$ cat src/rtl/toggle_meter_pkg.sv
// Shared types for the toggle period meter: FSM state type and its encoding.
package toggle_meter_pkg;

  localparam logic [1:0] ST_IDLE_ENC = 2'b00;
  localparam logic [1:0] ST_MEAS_ENC = 2'b01;
  localparam logic [1:0] ST_TOUT_ENC = 2'b10;

  typedef enum logic [1:0] {
    IDLE = ST_IDLE_ENC,
    MEAS = ST_MEAS_ENC,
    TOUT = ST_TOUT_ENC
  } meter_state_t;

endpackage

$ cat src/rtl/sync_edge_det.sv
// Two-flop synchroniser plus history flop; sig_edge flags any level change
// of an asynchronous input, one sys_clk cycle wide.
module sync_edge_det (
  input  logic sys_clk,
  input  logic sys_rst_n,
  input  logic async_in,
  output logic sig_edge
);

  logic s1;
  logic s2;
  logic s3;

  // Reset to 0 so a high input after reset is seen as a rising transition.
  always_ff @(posedge sys_clk or negedge sys_rst_n) begin
    if (!sys_rst_n) begin
      s1 <= 1'b0;
      s2 <= 1'b0;
      s3 <= 1'b0;
    end else begin
      s1 <= async_in;
      s2 <= s1;
      s3 <= s2;
    end
  end

  assign sig_edge = s2 ^ s3;

endmodule

$ cat src/rtl/toggle_period_meter.sv
// Measures the half-period of an asynchronous toggle input in sys_clk cycles,
// with a valid strobe and a timeout flag. Optional macro EXPECT_CHECK_EN adds
// period_err, a tolerance check of each measurement against EXP_HALF.
module toggle_period_meter
  import toggle_meter_pkg::*;
#(
  parameter int               CNT_W   = 25,
  parameter logic [CNT_W-1:0] TIMEOUT = 25'd100
`ifdef EXPECT_CHECK_EN
  ,
  parameter logic [CNT_W-1:0] EXP_HALF = 25'd25,
  parameter logic [CNT_W-1:0] TOL      = 25'd1
`endif
) (
  input  logic             sys_clk,
  input  logic             sys_rst_n,
  input  logic             sig_in,
  output logic [CNT_W-1:0] half_period,
  output logic             meas_valid,
  output logic             timeout
`ifdef EXPECT_CHECK_EN
  ,
  output logic             period_err
`endif
);

  localparam logic [CNT_W-1:0] ONE = {{(CNT_W-1){1'b0}}, 1'b1};

  meter_state_t     state;
  meter_state_t     state_nxt;
  logic [CNT_W-1:0] cnt;
  logic [CNT_W-1:0] cnt_nxt;
  logic [CNT_W-1:0] cnt_inc;
  logic [CNT_W-1:0] half_nxt;
  logic             valid_nxt;
  logic             timeout_nxt;
  logic             sig_edge;

  sync_edge_det u_sync (
    .sys_clk   (sys_clk),
    .sys_rst_n (sys_rst_n),
    .async_in  (sig_in),
    .sig_edge  (sig_edge)
  );

  assign cnt_inc = cnt + ONE;

`ifdef EXPECT_CHECK_EN
  logic [CNT_W:0] diff;
  logic [CNT_W:0] abs_diff;
  logic           out_of_tol;
  logic           err_nxt;

  // One spare bit so the sign of (measured - expected) survives the subtract.
  always_comb begin
    diff       = {1'b0, cnt_inc} - {1'b0, EXP_HALF};
    abs_diff   = diff[CNT_W] ? (~diff + 1'b1) : diff;
    out_of_tol = (abs_diff > {1'b0, TOL});
  end
`endif

  // Next-state and registered-output logic; an edge always beats the timeout.
  always_comb begin
    state_nxt   = state;
    cnt_nxt     = cnt;
    half_nxt    = half_period;
    valid_nxt   = 1'b0;
    timeout_nxt = timeout;
`ifdef EXPECT_CHECK_EN
    err_nxt     = period_err;
`endif
    unique case (state)
      IDLE: begin
        cnt_nxt = '0;
        if (sig_edge) begin
          state_nxt = MEAS;
        end
      end
      MEAS: begin
        cnt_nxt = cnt_inc;
        if (sig_edge) begin
          half_nxt  = cnt_inc;
          valid_nxt = 1'b1;
          cnt_nxt   = '0;
`ifdef EXPECT_CHECK_EN
          err_nxt   = out_of_tol;
`endif
        end else if (cnt == TIMEOUT - ONE) begin
          state_nxt   = TOUT;
          timeout_nxt = 1'b1;
          cnt_nxt     = cnt;
`ifdef EXPECT_CHECK_EN
          err_nxt     = 1'b1;
`endif
        end
      end
      TOUT: begin
        // The interval that ends here began before the timeout, so no strobe.
        if (sig_edge) begin
          state_nxt   = MEAS;
          cnt_nxt     = '0;
          timeout_nxt = 1'b0;
        end
      end
      default: begin
        state_nxt = IDLE;
        cnt_nxt   = '0;
      end
    endcase
  end

  always_ff @(posedge sys_clk or negedge sys_rst_n) begin
    if (!sys_rst_n) begin
      state       <= IDLE;
      cnt         <= '0;
      half_period <= '0;
      meas_valid  <= 1'b0;
      timeout     <= 1'b0;
    end else begin
      state       <= state_nxt;
      cnt         <= cnt_nxt;
      half_period <= half_nxt;
      meas_valid  <= valid_nxt;
      timeout     <= timeout_nxt;
    end
  end

`ifdef EXPECT_CHECK_EN
  always_ff @(posedge sys_clk or negedge sys_rst_n) begin
    if (!sys_rst_n) begin
      period_err <= 1'b0;
    end else begin
      period_err <= err_nxt;
    end
  end
`endif

endmodule

$ cat config.mk
export PLATFORM = asap7
export DESIGN_NAME = toggle_period_meter
export DESIGN_NICKNAME = d
export VERILOG_FILES = /design/src/rtl/toggle_meter_pkg.sv /design/src/rtl/sync_edge_det.sv /design/src/rtl/toggle_period_meter.sv
export SDC_FILE = /design/constraint.sdc
export NUM_CORES = 1
export LEC_CHECK = 0
export BUFFER_PORTS_ARGS = -buffer_cell BUFx4_ASAP7_75t_R
export CAP_MARGIN = 20
export CORE_MARGIN = 1
export CORE_UTILIZATION = 65
export CORNER = WC
export CTS_CLUSTER_DIAMETER = 50
export DETAILED_ROUTE_END_ITERATION = 8
export PLACE_DENSITY = 0.87
export SLEW_MARGIN = 20
export SYNTH_ARGS = -nofsm -noshare
export SYNTH_HDL_FRONTEND = slang
export SYNTH_SLANG_ARGS = --single-unit
$ cat constraint.sdc
# times in ps, capacitances in fF
create_clock -name sys_clk -period 1049 [get_ports sys_clk]
set_input_delay 209.8 -clock sys_clk [delete_from_list [all_inputs] [get_ports sys_clk]]
set_output_delay 209.8 -clock sys_clk [all_outputs]
set_load 1 [all_outputs]
==> impl_metrics.yaml <==
synthesis:
  yosys.area_share.xor_xnor_pct: 3.73
  netlist_area_um2: 47.3
  synth-compound-area-share_pct: 20.0
  largest_family_of_logic_cells_by_synthesized_area: "simple AND/OR/NAND/NOR gates"
  yosysTopAreaCellShare_pct: 45.7
  yosys.area_share.adder_pct: 0
  ys.warnings.count: 1
  post_synth_inst_count: 336
  synth-seq-area-share_pct: 45.7
  synth.ff_latch_count: 57
  synthesized_area_fraction_occupied_by_and_or_nand_nor_cells_pct: 21.6
  synth.avg_cell_area_um2: 0.141
  synth_cell_type_count: 31
  synthTopCellsByArea: "DFFASRHQNx1, AO21x1, AOI211x1"
  synthDominantAreaCellType: "DFFASRHQNx1"
place:
  placement.cell_area_um2: 52.8
  hpwl_um: 607
  numPortBuffers: 29
  routability_congestion_estimate_from_global_placement: 0.525
power_and_ir_drop:
  netSwitchingPower_uw: 32.2
  combinationalPowerShare_pct: 20.3
  power_frac_clock_pct: 40.8
  p_leak_nw: 608
  switching_share_pct: 34.6
  register_share_of_total_power_pct: 38.9
  pwr_density_cell_mw_per_mm2: 1710
  cellInternalPower_uw: 60.3
  vdd_ir_max_v: 0.000507
critical_path:
  timing.critical_path.mode_cell: "OR4x1"
  cells_along_the_critical_path: "OR5x1, OR4x1, BUFx2, OR4x1, XNOR2x2, AO32x1"
  rr_startpoint: "cnt[0]$_DFFE_PN0P_"
  worst_setup_path_start_kind: "flip-flop"
  worst_ep_required_time_ps: 1116
  worst_path_largest_cell_delay_ps: 144
  type_of_the_worst_setup_path: "flip-flop to flip-flop"
  crit_slowest_cell: "DFFASRHQNx1"
  setup.worst_path.end_class: "flip-flop"
  cp.arrival_ps: 679
  r2r_slack_ps: 437
  critical_path.startpoint: "cnt[0]$_DFFE_PN0P_"
  peak_fanout_along_the_critical_path: 19
global_routing:
  grt_pass1_vias: 3038
  global_route.usage.m2_pct: 23.9
  grt_pass1_wl_um: 1440
  grt_util_m3_pct: 20.1
  globalRoute.busiestLayer: "M2"
  largest_net_degree_at_the_start_of_global_routing: 58
  global_route.usage.m4_pct: 2.53
  gr-usage-all-layers_pct: 10.2
  grt.overflow.total: 0
detailed_routing:
  detailroute.via_count: 3317
  route.final.wire_length_um: 877
  detail_route.first_pass.iterations: 4
  remaining_drc_errors: 0
  average_vias_per_placed_instance: 6.94
  drt_iter0_markers: 43
  antenna_violating_nets_post_route: 0
  route.detailed.wl_per_inst_um: 1.83
sta:
  maxSlewHeadroom_pct: 35.2
  timing_worst_slew_pin_value_ps: 207
  slew_viol_final: 0
  finalHoldViolCount: 0
  clock_skew_ps: 8.89
  layout_min_cycle_time_ps: 612
  setup_total_negative_slack_ps: 0
  rsz0062_at_grt: "no"
  achievable-frequency_mhz: 1630
  layout_worst_path_cycle_share_pct: 58.3
  timing.final.setup_violations: 0
run_status:
  run_status: "finished, final reports clean"
die:
  rows: 31
  core_area_um2: 71.0
  die-width_um: 10.5
  initial_core_util_pct: 66.7
  dieHeight_um: 10.5
  dieArea_um2: 111
  design.portCount: 30
hold_path:
  holdCritStartpoint: "u_sync.s1$_DFF_PN0_"
  worst_hold_path_type: "flip-flop to flip-flop"
cts:
  postCtsHoldBufs: 0
  cts.sinks: 57
  cts_tree: "done"
  cts_resized: 0
  cts-buffers-inserted: 9
  path_clk_slew_ps: 49
  clock-root-buffer: "BUFx2"
  cts_setup_buffers: 0
  clock_path_buffers: 2
  clk-insertion-delay-late_ps: 95
  h-tree-depth: 3
layout:
  final_area_um2: 54.4
  insertedDiodeCount: 0
  drive_above_1_share_pct: 22.8
  final_net_count: 414
  synthToLayoutAreaGrowth_pct: 15.1
run:
  max_cap_violations: 0
cell usage after synthesis:
library cell,number
AND3x1,10
BUFx3,4
AOI21x1,3
OAI21x1,9
AO21x1,35
OR4x1,12
OA21x2,6
OR2x2,12
INVx3,1
AOI22x1,3
AO31x2,1
BUFx2,17
DFFASRHQNx1,57
BUFx6f,2
NOR3x1,2
OA211x2,2
AND4x1,6
AND5x1,1
OR3x1,21
NOR2x1,8
INVx1,52
AND2x2,14
XOR2x2,3
TIEHIx1,1
OAI22x1,4
AO32x1,4
OR5x1,5
NAND2x1,19
XNOR2x2,8
OA22x2,1
AOI211x1,13
cell families after synthesis:
group | after synthesis
flip-flops | 57
AND/OR/NAND/NOR | 110
other | 1
buffers and inverters | 76
XOR/XNOR | 11
AO/OA/AOI/OAI | 81
state kept, by name, summed over array words and instances (netlist names):
signal / flops
cnt: 25
half_period: 25
meas_valid: 1
state: 2
timeout: 1
u_sync.s1: 1
u_sync.s2: 1
u_sync.s3: 1
cell type report:
type / count / area, µm²
tie cells: 57 / 2.49
clock inverters: 3 / 0.233
repair buffers: 31 / 3.11
clock buffers: 13 / 1.41
well taps: 62 / 1.81
multi-input cells: 202 / 21.4
flip-flops and latches: 57 / 21.6
fillers: 363 / 16.5
inverters: 53 / 2.35
placed cells by master (no fill, tap or decap):
cell type     n
AO31x2        1
INVx1        52
AND5x1        1
AND4x1        6
OAI21x1       9
DFFASRHQNx1  57
AND2x2       14
OA211x2       2
NAND2x1      19
OR3x1        21
NOR2x1        8
OA22x2        1
OA21x2        6
OR2x2        12
INVx3         3
OR4x1        12
AND3x1       10
AOI211x1     13
BUFx4        29
BUFx2        11
BUFx8         2
OR5x1         5
OAI22x1       4
TIEHIx1      57
AOI22x1       3
BUFx10        2
AO21x1       35
NOR3x1        2
AOI21x1       3
XOR2x2        3
AO32x1        4
INVx4         1
XNOR2x2       8
through the flow:
step,power (mW),setup WS (ps),std cells,util [%],hold slack [ps]
final,0.0932,437,478,76.7,68.3
after global routing,0.0962,426,478,76.7,71.5
after CTS,0.0931,443,478,76.7,68.8
after detailed placement,0.0561,449,462,74.4,69.5
after global placement,0.0557,459,462,74.4,68.3
after floorplan,0.0510,538,392,-,67.2
worst paths after layout:
path                                         endpoint  cells after the start
max                               cnt[20]$_DFFE_PN0P_                      6
min                               u_sync.s2$_DFF_PN0_                      1
max reg2reg                       cnt[20]$_DFFE_PN0P_                      6
min reg2reg                       u_sync.s2$_DFF_PN0_                      1
max in group asynchronous        state[0]$_DFFE_PN0P_                      1
min in group asynchronous  half_period[0]$_DFFE_PN0P_                      1
worst max-delay path: cells and delay by family (launching register included):
family,cells,cell delay (ps)
xor gates and xnor gates,1,50
AOI/OAI and AO/OA,1,38
and+or+nand+nor,3,276
DFF,1,144
buffers and inverters,1,72
metal layers:
| metal | up-vias | wire length (µm) |
|---|---|---|
| M7 | - | 0 |
| M3 | 222 | 442 |
| M1 | 1227 | - |
| M4 | 27 | 98 |
| M5 | 2 | 21 |
| M6 | 2 | 0 |
| M2 | 1837 | 313 |
power by group through the flow:
| stage | clock [mW] | sequential, mW | combinational [mW] |
|---|---|---|---|
| after floorplan | 0 | 0.0367 | 0.0144 |
| after detailed placement | 0 | 0.0373 | 0.0188 |
| after global placement | 0 | 0.0372 | 0.0186 |
| after CTS | 0.0380 | 0.0362 | 0.0188 |
| after global routing | 0.0399 | 0.0365 | 0.0199 |
| final | 0.0380 | 0.0362 | 0.0189 |
Note: power is estimated with default switching activity, not from simulation.
